<file path="src/rtl/pcie_ingress_buffer_sched.sv">
// Ping-pong scheduler for the host-to-device completion buffer: two halves of one RAM
// are filled by the ingress parser, committed to the consumer, and recycled on done.
module pcie_ingress_buffer_sched #(
    parameter int BUF_DEPTH = 1024,
    parameter int CNT_W     = 11
) (
    input  logic             clk,
    input  logic             rst,
    input  logic             i_enable,
    input  logic [31:0]      i_buffer_size,
    input  logic             i_flush,
    output logic             o_buf_rdy,
    output logic [31:0]      o_buf_offset,
    input  logic             i_buf_we,
    input  logic [31:0]      i_buf_addr,
    output logic             o_full_stb,
    output logic             o_full_sel,
    output logic [CNT_W-1:0] o_full_count,
    input  logic [1:0]       i_done,
    output logic [1:0]       o_buf_status,
    input  logic             i_clear_err,
    output logic             o_err_overflow,
    output logic             o_err_addr,
    output logic             o_err_done,
    output logic [1:0]       o_dbg_state
);

    // Handshake: the parser may write only while o_buf_rdy is high; each i_buf_we
    // cycle is one dword. o_full_stb is a single-cycle strobe with no back-pressure.

    typedef enum logic [1:0] {
        ST_IDLE   = 2'd0,
        ST_FILL   = 2'd1,
        ST_COMMIT = 2'd2
    } state_e;

    localparam logic [31:0]      DEPTH32 = 32'(BUF_DEPTH);
    localparam logic [CNT_W-1:0] DEPTH_C = CNT_W'(BUF_DEPTH);

    state_e            state_q, state_d;
    logic              sel_q, sel_d;
    logic [CNT_W-1:0]  count_q, count_d;
    logic [CNT_W-1:0]  target_q, target_d;
    logic [1:0]        full_q, full_d;
    logic              buf_rdy_q, buf_rdy_d;
    logic [31:0]       buf_offset_q, buf_offset_d;
    logic              full_stb_q, full_stb_d;
    logic              full_sel_q, full_sel_d;
    logic [CNT_W-1:0]  full_count_q, full_count_d;
    logic              err_ovf_q, err_ovf_d;
    logic              err_addr_q, err_addr_d;
    logic              err_done_q, err_done_d;

    logic              in_range;
    logic              wr_ok;
    logic [CNT_W-1:0]  cnt_inc;
    logic [CNT_W-1:0]  eff_target;

    assign in_range   = (i_buf_addr >= buf_offset_q) && (i_buf_addr < buf_offset_q + DEPTH32);
    assign wr_ok      = i_buf_we && in_range;
    assign cnt_inc    = count_q + {{(CNT_W-1){1'b0}}, wr_ok};
    // Zero or oversized programming falls back to a full half.
    assign eff_target = ((i_buffer_size == 32'd0) || (i_buffer_size > DEPTH32)) ?
                        DEPTH_C : i_buffer_size[CNT_W-1:0];

    always_comb begin
        state_d      = state_q;
        sel_d        = sel_q;
        count_d      = count_q;
        target_d     = target_q;
        full_d       = full_q;
        buf_offset_d = buf_offset_q;
        full_stb_d   = 1'b0;
        full_sel_d   = full_sel_q;
        full_count_d = full_count_q;
        err_ovf_d    = err_ovf_q  & ~i_clear_err;
        err_addr_d   = err_addr_q & ~i_clear_err;
        err_done_d   = err_done_q & ~i_clear_err;

        for (int n = 0; n < 2; n++) begin
            if (i_done[n]) begin
                if (!full_q[n]) err_done_d = 1'b1;
                full_d[n] = 1'b0;
            end
        end

        if (i_buf_we && (state_q != ST_FILL)) err_ovf_d = 1'b1;

        case (state_q)
            ST_IDLE: begin
                count_d = '0;
                if (i_enable && !full_q[sel_q]) begin
                    state_d  = ST_FILL;
                    target_d = eff_target;
                end
            end
            ST_FILL: begin
                if (i_buf_we && !in_range) err_addr_d = 1'b1;
                count_d = cnt_inc;
                if (wr_ok && (cnt_inc == target_q)) begin
                    state_d = ST_COMMIT;
                end else if (i_flush && (cnt_inc != '0)) begin
                    state_d = ST_COMMIT;
                end else if (!i_enable && (cnt_inc != '0)) begin
                    state_d = ST_COMMIT;
                end else if (i_flush || !i_enable) begin
                    state_d = ST_IDLE;
                end
            end
            ST_COMMIT: begin
                // Set after the done loop so a commit wins over a same-cycle done.
                full_d[sel_q] = 1'b1;
                full_stb_d    = 1'b1;
                full_sel_d    = sel_q;
                full_count_d  = count_q;
                sel_d         = ~sel_q;
                buf_offset_d  = sel_q ? 32'd0 : DEPTH32;
                state_d       = ST_IDLE;
            end
            default: state_d = ST_IDLE;
        endcase

        buf_rdy_d = (state_d == ST_FILL);
    end

    always_ff @(posedge clk) begin
        if (rst) begin
            state_q      <= ST_IDLE;
            sel_q        <= 1'b0;
            count_q      <= '0;
            target_q     <= '0;
            full_q       <= 2'b00;
            buf_rdy_q    <= 1'b0;
            buf_offset_q <= 32'd0;
            full_stb_q   <= 1'b0;
            full_sel_q   <= 1'b0;
            full_count_q <= '0;
            err_ovf_q    <= 1'b0;
            err_addr_q   <= 1'b0;
            err_done_q   <= 1'b0;
        end else begin
            state_q      <= state_d;
            sel_q        <= sel_d;
            count_q      <= count_d;
            target_q     <= target_d;
            full_q       <= full_d;
            buf_rdy_q    <= buf_rdy_d;
            buf_offset_q <= buf_offset_d;
            full_stb_q   <= full_stb_d;
            full_sel_q   <= full_sel_d;
            full_count_q <= full_count_d;
            err_ovf_q    <= err_ovf_d;
            err_addr_q   <= err_addr_d;
            err_done_q   <= err_done_d;
        end
    end

    assign o_buf_rdy      = buf_rdy_q;
    assign o_buf_offset   = buf_offset_q;
    assign o_full_stb     = full_stb_q;
    assign o_full_sel     = full_sel_q;
    assign o_full_count   = full_count_q;
    assign o_buf_status   = full_q;
    assign o_err_overflow = err_ovf_q;
    assign o_err_addr     = err_addr_q;
    assign o_err_done     = err_done_q;
    assign o_dbg_state    = state_q;

endmodule
</file>
<file path="config.mk">
export PLATFORM = ihp-sg13g2
export DESIGN_NAME = pcie_ingress_buffer_sched
export DESIGN_NICKNAME = d
export VERILOG_FILES = /design/src/rtl/pcie_ingress_buffer_sched.sv
export SDC_FILE = /design/constraint.sdc
export NUM_CORES = 1
export LEC_CHECK = 0
export CAP_MARGIN = 20
export CELL_PAD_IN_SITES_DETAIL_PLACEMENT = 1
export CELL_PAD_IN_SITES_GLOBAL_PLACEMENT = 1
export CORE_ASPECT_RATIO = 1.4
export CORE_UTILIZATION = 35
export CTS_CLUSTER_DIAMETER = 60
export DETAILED_ROUTE_END_ITERATION = 10
export DONT_BUFFER_PORTS = 1
export PLACE_DENSITY = 0.67
export SYNTH_ARGS = -nofsm -noshare
export SYNTH_HDL_FRONTEND = slang
export SYNTH_SLANG_ARGS = --single-unit
</file>
<file path="constraint.sdc">
create_clock -name clk -period 2.4 [get_ports clk]
set_input_delay 0.12 -clock clk [delete_from_list [all_inputs] [get_ports clk]]
set_output_delay 0.12 -clock clk [all_outputs]
set_load 0.01 [all_outputs]
</file>
* Word level (Yosys, flattened, before mapping)
Cells that the tools add are included.
** Cells by class
- Multiplexer cells :: 24
- Equal/unequal tests :: 5
- Add/subtract/negate cells :: 2
- Reduce and logical (&&, ||, !) cells :: 19
- Bitwise gates (word level) :: 6
- Order comparisons :: 5
** Operators by type and width (number)
- adder 32 x 11 -> 32 bit, second input constant :: 1
- >= comparator 32 bit :: 1
- greater-than comparator 32 x 11 -> 1 bit, second input constant :: 1
- zero test 32 bit :: 1
- < comparator 32 bit :: 1
- two-way mux 11 bit :: 2
- one-hot mux 11 bit (2 select lines) :: 1
- two-way mux 1 bit :: 13
- two-way mux 2 bit :: 6
- adder 11 x 1 -> 11 bit :: 1
- equality test 11 bit :: 1
- nonzero test 11 bit :: 1
- logical AND 1 bit :: 9
- equality test 2 x 1 -> 1 bit, second input constant :: 2
- one-hot mux 2 bit (2 select lines) :: 1
- AND 1 bit :: 3
- zero test 1 bit :: 3
- equality test 2 bit, second input constant :: 1
- zero test 2 bit :: 1
- logical OR 1 bit :: 2
- < comparator 1 x 2 -> 1 bit, second input constant :: 1
- inequality test 2 x 1 -> 1 bit, second input constant :: 1
- NOT 1 bit :: 2
- bitwise OR 2 bit :: 1
- other kinds (4) :: 4
** Storage, ports and cells
- Bits in registers :: 76

* Longest topological paths before layout
Gate-level depths: netlist (run 1).
- Word-level depth :: 12
- Gate-level depth with buffers :: 9

* Worst setup path after synthesis (run 1)
Ideal clock, no wire load.
- Kind :: register to register
- Start :: register count_q[2]
- End :: register buf_rdy_q (netlist: o_buf_rdy)
- Data arrival time :: 1.255 ns
- Path buffers :: 1
- Period minus slack after synthesis :: 1.372 ns
- Stages on the path, launching flop included :: 9
- Slack :: 1.028 ns
- Cells stage by stage :: dfrbpq_1 > nand3_1 > or2_1 > buf_8 > nor4_2 > mux2_1 > a21o_1 > nand4_1 > a21o_1
** On the way
- Word-level cells in the longest chain between the ends :: 8
** Ends and longest elaborated chain
- from (decl) :: line 42 : logic [CNT_W-1:0] count_q, count_d;
- from (signal assigned) :: line 144 : count_q <= count_d;
- adder 11 x 1 -> 11 bit * :: line 61 : assign cnt_inc = count_q + {{(CNT_W-1){1'b0}}, wr_ok};
- nonzero test 11 bit :: line 102, 104
- logical AND 1 bit :: line 104 : end else if (!i_enable && (cnt_inc != '0)) begin
- two-way mux 2 bit :: line 104
- two-way mux 2 bit :: line 102 : end else if (i_flush && (cnt_inc != '0)) begin
- two-way mux 2 bit * :: line 100 : if (wr_ok && (cnt_inc == target_q)) begin
- one-hot mux 2 bit (2 select lines) * :: line 89 : case (state_q)
- equality test 2 x 1 -> 1 bit * :: line 123 : buf_rdy_d = (state_d == ST_FILL);
- to (signal assigned) :: line 147 : buf_rdy_q <= buf_rdy_d;
- to (decl) :: line 45 : logic buf_rdy_q, buf_rdy_d;
Mark *: on every way between the ends. The rest lies on a longest branch, timed or not.
A chain may end at the register's enable or synchronous reset.

* Worst setup path in the final report (run 1)
- Start :: register buf_offset_q[10] (netlist: o_buf_offset[10])
- End :: register buf_rdy_q (netlist: o_buf_rdy)
** On the way
- Word-level cells in the longest chain between the ends :: 12
** Ends and longest elaborated chain
- from (decl) :: line 46 : logic [31:0] buf_offset_q, buf_offset_d;
- from (signal assigned) :: line 148 : buf_offset_q <= buf_offset_d;
- adder 32 x 11 -> 32 bit :: line 59 : assign in_range = (i_buf_addr >= buf_offset_q) && (i_buf_addr < buf_offset_q + DEPTH32);
- < comparator 32 bit :: line 59
- logical AND 1 bit * :: line 59
- logical AND 1 bit * :: line 60 : assign wr_ok = i_buf_we && in_range;
- adder 11 x 1 -> 11 bit :: line 61
- nonzero test 11 bit :: line 102, 104
- logical AND 1 bit :: line 104
- two-way mux 2 bit :: line 104
- two-way mux 2 bit :: line 102
- two-way mux 2 bit * :: line 100
- one-hot mux 2 bit (2 select lines) * :: line 89
- equality test 2 x 1 -> 1 bit * :: line 123
Marks and branches as above.

==> flow_summary.yaml, run 1 <==
route:
  drt_wl_total_mm: 12.3
  drc: 0
  routed_via_density: 5.99
  wl_per_cell_um: 29.7
  topRoutingLayerUsed: "Metal4"
  drt_iter0_drc: 144
  wl_metal2_mm: 6.59
  wl_metal4_um: 209
  firstDrtPassIters: 4
  dr_wl_metal3_mm: 5.46
  ant_nets: 0
  vias: 2473
timing:
  slew_viol_final: 0
  drv_fanout: 1
  hold_viol_final: 0
  setup_viol: 0
  slew-limit-headroom: 0.836
  tightest_slew_ps: 410
  fin_crit_sh: 0.778
  skew_ps: 3.92
  min_period_ps: 1870
  rsz0062_at_grt: "no"
  max_freq_ghz: 0.536
  fin_tns_setup_ps: 0
  setup_slack_ps: 534
floorplanning:
  start_util: 0.360
  nWellTaps: 0
  io_pins: 125
  dieArea_um2: 24500
  fp-row-count: 37
  coreArea_um2: 14300
  die_y_um: 179
  die_x_um: 138
logic_synthesis:
  synth_seq_area_share: 0.409
  synth_cell_type_count: 36
  yosys_register_bits: 43
  syn_area_um2: 5150
  syn_inst: 362
  ys_warn_count: 1
  syn_avg_cell_area_um2: 14.2
clock_tree:
  clkLatencyLatePin_ps: 170
  root_buffer: "buf_8"
  cts_tree: "built"
  cts_max_level: 3
  cts.sinks: 43
  cts_resized: 0
  postCtsSetupBuffers: 0
  cts_buffer_depth: 2
  clkTransAtPathRegs_ps: 30
  numCtsBuffers: 9
outcome:
  outcome: "finished with violations"
  failed_checks: "fanout limit"
final_layout:
  ff_latch_area_um2: 2110
  fin_nets: 482
  syn2layout_area_growth_pct: 8.67
  nFillCells: 1058
  drive_gt1_frac: 0.0533
  mostFrequentLayoutCells: "dfrbpq_1, tiehi, nor2_1"
  multiInputGateArea_um2: 2480
  final_util: 0.391
  antenna_cells: 0
  design_area_um2: 5600
placed_design:
  hpwl_mm: 9.82
  gp_congestion: 0.621
  portBuffers: 0
  dpl_cell_area_um2: 5310
  dp_slack_ps: 509
worst_setup_path:
  cpLargestDelayFamily: "simple AND/OR/NAND/NOR gates"
  slowest_stage: "nand3_1"
  critPathKind: "register to register"
  cp.depth: 7
  end_kind: "register"
  r2r_setup_slack_ps: 530
  crit_path_start_kind: "register"
  worst_r2r_path_depth: 7
  arrival_ps: 1930
  reg2reg_from: "o_buf_offset[10]"
  crit_buf_inv: 0
  reg2reg_to: "o_buf_rdy"
  worst-path-max-fanout: 8
  critPathMaxStageDelay_ps: 390
  path_cells: "xnor2_1 > nand3_1 > nor2_2 > a221oi_1 > nor4_1 > nand4_1 > a21o_1"
  required_ps: 2460
power:
  power_density_nw_per_um2: 272
  ir_drop_uv: 2980
  p_leak_nw: 519
  power_mw: 1.52
grt:
  grt_pass1_wl_mm: 18.6
  grt_max_degree: 45
  track_usage: 0.0682
  grt_pass1_vias: 2623
  gr-total-overflow: 0
  antenna_found_initial: 0
hold_path:
  hold_class: "input port to register"
  min_path_cells: 1
  whs_endpoint: "o_buf_status[1]"
  hp-start: "rst"
run:
  maxCapViolations: 0
## worst max path at each step
| stage | startpoint | end | slack [ps] |
|---|---|---|---|
| final | o_buf_offset[10] | o_buf_rdy | 530 |
| after global routing | o_buf_offset[10] | o_buf_rdy | 370 |
| after global placement | o_buf_offset[10] | o_buf_rdy | 580 |
| after detailed placement | o_buf_offset[10] | o_buf_rdy | 510 |
| after CTS | o_buf_offset[10] | o_buf_rdy | 500 |
| after floorplan | count_q[2] | o_buf_rdy | 1030 |
## cells by family (layout without fill, tap and decap cells)
group,Yosys count,count (layout),synth area share
AOI/OAI and AO/OA,72,72,0.142
and+or+nand+nor,167,167,0.303
muxes,3,3,0.0106
other,2,74,0.00282
DFF,43,43,0.409
xor gates and xnor gates,9,9,0.0254
buffers and inverters,66,45,0.107
## where the power goes
group          switching [mW]  total [mW]  internal (mW)
registers             0.00485       0.981          0.976
logic                  0.0435      0.0603         0.0168
clock network           0.197       0.480          0.282
total                   0.246        1.52           1.27
## area by class of cell
cell class                 count  share of cell area
clock buffer                   9              0.0379
clock inverter                 5             0.00486
inverter                      11              0.0110
multi-input combinational    251               0.443
sequential                    43               0.376
tie                           74              0.0960
timing repair buffer          20              0.0308
## sequential cells by signal (all words and copies together), names as in the netlist
signal	flops
count_q	11
o_buf_offset	1
o_buf_rdy	1
o_buf_status	2
o_dbg_state	1
o_err_addr	1
o_err_done	1
o_err_overflow	1
o_full_count	11
o_full_sel	1
o_full_stb	1
target_q	11
## through the flow
stage | hold WS, ps | std cells
2_1_floorplan | 234 | 434
3_3_place_gp | 191 | 396
3_5_place_dp | 195 | 396
4_1_cts | 5.91 | 410
5_1_grt | 3.55 | 413
6_report | 3.03 | 413
## cells in the mapped netlist
cell	instances	area share
or2_2	1	0.0021
or2_1	4	0.0070
a21o_1	3	0.0074
mux2_1	3	0.011
tielo	1	0.0014
and3_1	1	0.0025
nor2_2	2	0.0042
tiehi	1	0.0014
nor2_1	39	0.055
xor2_1	5	0.014
o21ai_1	15	0.026
or3_1	2	0.0049
a21oi_1	29	0.051
nor4_2	6	0.025
a22oi_1	19	0.040
dfrbpq_1	43	0.41
buf_8	5	0.023
inv_1	10	0.011
xnor2_1	4	0.011
nor2b_1	6	0.011
nand4_1	9	0.019
nor3_2	2	0.0063
a221oi_1	6	0.017
nand2b_1	9	0.016
nor4_1	15	0.032
nand3b_1	3	0.0074
or4_1	1	0.0028
and2_1	3	0.0053
and4_1	2	0.0056
and3_2	1	0.0025
nor3_1	14	0.025
buf_4	1	0.0028
nand2_1	35	0.049
inv_2	1	0.0014
buf_1	49	0.069
nand3_1	12	0.021
## metal layers
| metal | vias up | global-route usage |
|---|---|---|
| Metal1 | 1299 | - |
| Metal2 | 1131 | 0.183 |
| Metal3 | 43 | 0.101 |
| Metal4 | 0 | 0.000970 |
| Metal5 | - | 0 |
## repair_timing
item                                   CTS  global route
endpoints found under the hold margin    0             7
setup endpoints to repair                0             0
hold buffers                             0             3
(Power assumes the default switching activity.)
==> inputs of run 2 (changes only) <==
- PLACE_DENSITY: 0.67 -> 0.7
- clock period: 2.4 -> 1.5 ns (I/O delays scaled with it)
==> flow_summary.yaml, run 2 (synthesis gave the netlist of run 1 again) <==
power:
  p_seq_frac: 0.638
  p_leak_nw: 491
  p_int_mw: 2.05
  combPwrFrac: 0.047
  p_switching_mw: 0.407
  power.share.clock: 0.314
  power_density_nw_per_um2: 407
  ir_drop_uv: 2630
  sw_frac_of_total: 0.166
clock_tree:
  root_buffer: "buf_8"
  cts_buffer_depth: 2
  cts_max_level: 3
  clkTransAtPathRegs_ps: 30
  numCtsBuffers: 9
  clkLatencyLatePin_ps: 180
  cts.sinks: 43
  cts_tree: "built"
timing:
  fin_crit_sh: 0.986
  slew-limit-headroom: 0.888
  hold_viol_final: 0
  tightest_slew_ps: 280
  setup_viol: 0
  skew_ps: 3.77
  fin_tns_setup_ps: 0
  max_freq_ghz: 0.676
  rsz0062_at_grt: "yes"
  min_period_ps: 1480
  slew_viol_final: 0
  drv_fanout: 0
final_layout:
  mostFrequentLayoutCells: "buf_1, tiehi, dfrbpq_1"
  drive_gt1_frac: 0.0965
  syn2layout_area_growth_pct: 16.9
  antenna_cells: 0
  fin_cells: 456
  fin_nets: 525
  final_util: 0.421
  mostFrequentLayoutCell: "buf_1"
worst_setup_path:
  cpLargestDelayFamily: "simple AND/OR/NAND/NOR gates"
  crit_buf_inv: 2
  slowest_stage: "mux2_1"
  critPathMaxStageDelay_ps: 210
  critPathKind: "register to register"
  arrival_ps: 1540
  crit_path_start_kind: "register"
  end_kind: "register"
  cp.depth: 9
  path_cells: "nand4_1 > buf_2 > or2_2 > nor4_2 > mux2_1 > a21o_1 > nand4_1 > buf_2 > a21o_1"
  worst_r2r_path_depth: 9
  worst-path-max-fanout: 4
  required_ps: 1560
route:
  drt_wl_total_mm: 13.6
  ant_nets: 0
  routed_via_density: 6.04
  drc: 0
  wl_per_cell_um: 29.8
  firstDrtPassIters: 4
  drt_iter0_drc: 153
  vias: 2756
floorplanning:
  coreArea_um2: 14300
  dieArea_um2: 24500
  die_x_um: 138
  io_pins: 125
  nWellTaps: 0
  die_y_um: 179
  start_util: 0.360
  fp-row-count: 37
hold_path:
  hold_class: "input port to register"
  min_path_cells: 2
grt:
  gr-total-overflow: 0
  grt_max_degree: 42
  track_usage: 0.0731
  grt_pass1_vias: 2726
  grt_pass1_wl_mm: 19.7
  antenna_found_initial: 0
placed_design:
  hpwl_mm: 10.6
  placed_cells: 422
  gp_congestion: 0.589
  portBuffers: 0
outcome:
  outcome: "finished, final reports clean"
run:
  maxCapViolations: 0
==> run 2: cell type report <==
| type | instances | area, um2 |
|---|---|---|
| Clock buffer | 9 | 212 |
| Clock inverter | 5 | 27.2 |
| Fill cell | 1062 | 8280 |
| Inverter | 11 | 61.7 |
| Multi-Input combinational cell | 251 | 2530 |
| Sequential cell | 43 | 2110 |
| Tie cell | 74 | 537 |
| Timing Repair Buffer | 63 | 546 |
==> run 2: per-layer routing <==
metal / up-vias / GRT usage / wire length [um]
Metal1: 1395 / - / -
Metal2: 1284 / 0.200 / 7470
Metal3: 77 / 0.106 / 5690
Metal4: 0 / 0 / 418
Metal5: - / 0 / 0
==> run 2: power by group through the flow <==
stage | logic, mW | clock network [mW] | registers, mW
floorplan | 0.0931 | 0 | 1.58
global placement | 0.0852 | 0 | 1.58
detailed placement | 0.0881 | 0 | 1.58
CTS | 0.101 | 0.794 | 1.57
global route | 0.132 | 0.837 | 1.57
finish | 0.116 | 0.771 | 1.57
==> run 2: worst paths after layout <==
kind | endpoint | slack, ps | start
worst max-delay path | o_buf_rdy | 20 | count_q[3]
worst min-delay path | o_dbg_state[1] | 10 | rst
worst max register to register | o_buf_rdy | 20 | count_q[3]
worst min register to register | o_full_count[3] | 330 | o_full_count[3]
==> run 2: timing repair <==
item | CTS | global route
gates cloned | 0 | 0
setup buffers | 3 | 8
hold buffers | 1 | 1
resized for setup | 1 | 9
endpoints found under the hold margin | 41 | 1
setup endpoints to repair | 3 | 15
pin swaps | 6 | 4
==> run 2: through the flow <==
step / worst slack [ps] / instance area, um2 / hold WS [ps] / total power [mW]
after global placement: -41.9 / 5550 / 146 / 1.67
after detailed placement: -99.1 / 5550 / 149 / 1.67
after CTS: -3.61 / 5830 / 2.33 / 2.46
final: 20.3 / 6020 / 12.7 / 2.45
after floorplan: 128 / 5670 / 189 / 1.67
after global routing: -111 / 6020 / 1.56 / 2.53
==> inputs of run 3 (changes only) <==
- CORE_UTILIZATION: 35 -> 42
- GPL_TIMING_DRIVEN: unset -> 0
- PLACE_DENSITY: 0.7 -> 0.81
==> flow_summary.yaml, run 3 (synthesis gave the netlist of run 1 again) <==
power:
  power.share.clock: 0.231
  p_int_mw: 1.85
  sw_frac_of_total: 0.173
  p_switching_mw: 0.387
  combPwrFrac: 0.071
  p_seq_frac: 0.699
  power_density_nw_per_um2: 342
  ir_drop_uv: 4580
  power_mw: 2.23
  p_leak_nw: 313
route:
  drc: 0
  routed_via_density: 5.87
  drt_iter0_drc: 192
  wl_per_cell_um: 28.7
  ant_nets: 0
  vias: 2960
  drt_wl_total_mm: 14.4
  firstDrtPassIters: 4
final_layout:
  antenna_cells: 0
  drive_gt1_frac: 0.101
  mostFrequentLayoutCell: "buf_1"
  syn2layout_area_growth_pct: 26.8
  fin_nets: 573
  fin_cells: 504
  multiInputGateArea_um2: 2520
  nFillCells: 864
  mostFrequentLayoutCells: "buf_1, tiehi, nor2_1"
  ff_latch_area_um2: 2120
worst_setup_path:
  reg2reg_from: "count_q[3]"
  worst_r2r_path_depth: 8
  worst-path-max-fanout: 7
  required_ps: 1630
  cpLargestDelayFamily: "simple AND/OR/NAND/NOR gates"
  crit_path_start_kind: "register"
  reg2reg_to: "o_buf_rdy"
  slowest_stage: "dfrbpq_2"
  crit_buf_inv: 1
  arrival_ps: 1690
  r2r_setup_slack_ps: -60
  critPathMaxStageDelay_ps: 250
  path_cells: "nand4_1 > or2_1 > buf_8 > nor4_2 > mux2_1 > a21o_1 > nand4_1 > a21o_1"
  end_kind: "register"
  critPathKind: "register to register"
timing:
  rsz0062_at_grt: "yes"
  slew_viol_final: 0
  hold_viol_final: 0
  tightest_slew_ps: 276
  drv_fanout: 0
  min_period_ps: 1560
  max_freq_ghz: 0.640
  whs_ps: 15.6
  setup_viol: 2
  setup_slack_ps: -62.3
  slew-limit-headroom: 0.890
  fin_crit_sh: 1.04
  skew_ps: 7.13
grt:
  gr-total-overflow: 0
  grt_util_metal2: 0.252
  grt_pass1_wl_mm: 22.1
  grtUsagemetal4: 0.00484
  track_usage: 0.0926
  grt_max_degree: 9
  grt_busiest_layer: "Metal2"
  grt_pass1_vias: 3061
  metal3_usage: 0.126
  antenna_found_initial: 0
floorplanning:
  io_pins: 125
  fp-row-count: 34
  nWellTaps: 0
  dieArea_um2: 21300
  die_y_um: 166
  die_x_um: 129
  coreArea_um2: 12000
  start_util: 0.430
clock_tree:
  root_buffer: "buf_4"
  clkLatencyLatePin_ps: 240
  clkTransAtPathRegs_ps: 50
  cts_buffer_depth: 2
  cts_tree: "built"
  numCtsBuffers: 9
  cts.sinks: 43
  cts_max_level: 3
hold_path:
  hold_class: "input port to register"
  hp-start: "i_done[1]"
  min_path_cells: 2
  whs_endpoint: "o_buf_status[1]"
outcome:
  failed_checks: "setup timing"
  outcome: "finished with violations"
placed_design:
  gp_congestion: 0.631
  hpwl_mm: 10.9
  portBuffers: 0
  dp_slack_ps: -328
  placed_cells: 453
run:
  maxCapViolations: 0
==> run 3: power by group through the flow <==
stage | Combinational (mW) | Clock [mW] | Sequential [mW]
2_1_floorplan | 0.0931 | 0 | 1.58
3_3_place_gp | 0.110 | 0 | 1.58
3_5_place_dp | 0.120 | 0 | 1.58
4_1_cts | 0.146 | 0.528 | 1.56
5_1_grt | 0.178 | 0.571 | 1.56
6_report | 0.158 | 0.515 | 1.56
==> run 3: layer usage <==
metal / wire [um] / vias to the layer above
Metal5: 8 / -
Metal4: 882 / 2
Metal1: - / 1484
Metal3: 5710 / 117
Metal2: 7850 / 1357
==> run 3: final cells by class <==
| type | instances | area share |
|---|---|---|
| tie | 74 | 0.0822 |
| timing repair buffer | 57 | 0.0992 |
| multi-input combinational | 251 | 0.386 |
| inverter | 11 | 0.00944 |
| clock inverter | 5 | 0.00417 |
| sequential | 43 | 0.324 |
| clock buffer | 9 | 0.0200 |
| buffer | 54 | 0.0747 |
==> run 3: what timing repair did <==
action | in CTS | in global routing
endpoints found under the hold margin | 13 | 0
hold buffers | 12 | 0
pin swaps | 9 | 10
endpoints found under the setup margin | 17 | 28
resized for setup | 11 | 16
setup buffers | 19 | 10
==> run 3: worst max path at each step <==
stage | slack [ps] | startpoint | end | cells after the start
floorplan | 130 | count_q[2] | o_buf_rdy | 8
global placement | -230 | o_dbg_state[1] | target_q[9] | 8
detailed placement | -330 | count_q[0] | o_buf_rdy | 10
global route | -130 | count_q[8] | o_buf_rdy | 9
CTS | -70 | count_q[0] | o_buf_rdy | 11
finish | -60 | count_q[3] | o_buf_rdy | 8
==> run 3: per-stage QoR <==
stage	area, um2	utilization	TNS (ps)
floorplan	5670	-	0
global placement	5670	0.474	-2410
detailed placement	5810	0.485	-3620
CTS	6370	0.532	-78.3
global route	6530	0.546	-260
finish	6530	0.546	-83.8
==> run 3: worst register-to-register path: cells and delay by family, from the launching register on <==
kind / cells / stage delay [ps]
buf+inv: 1 / 90
simple gates: 4 / 730
flops: 1 / 250
compound gates: 2 / 230
mux: 1 / 160
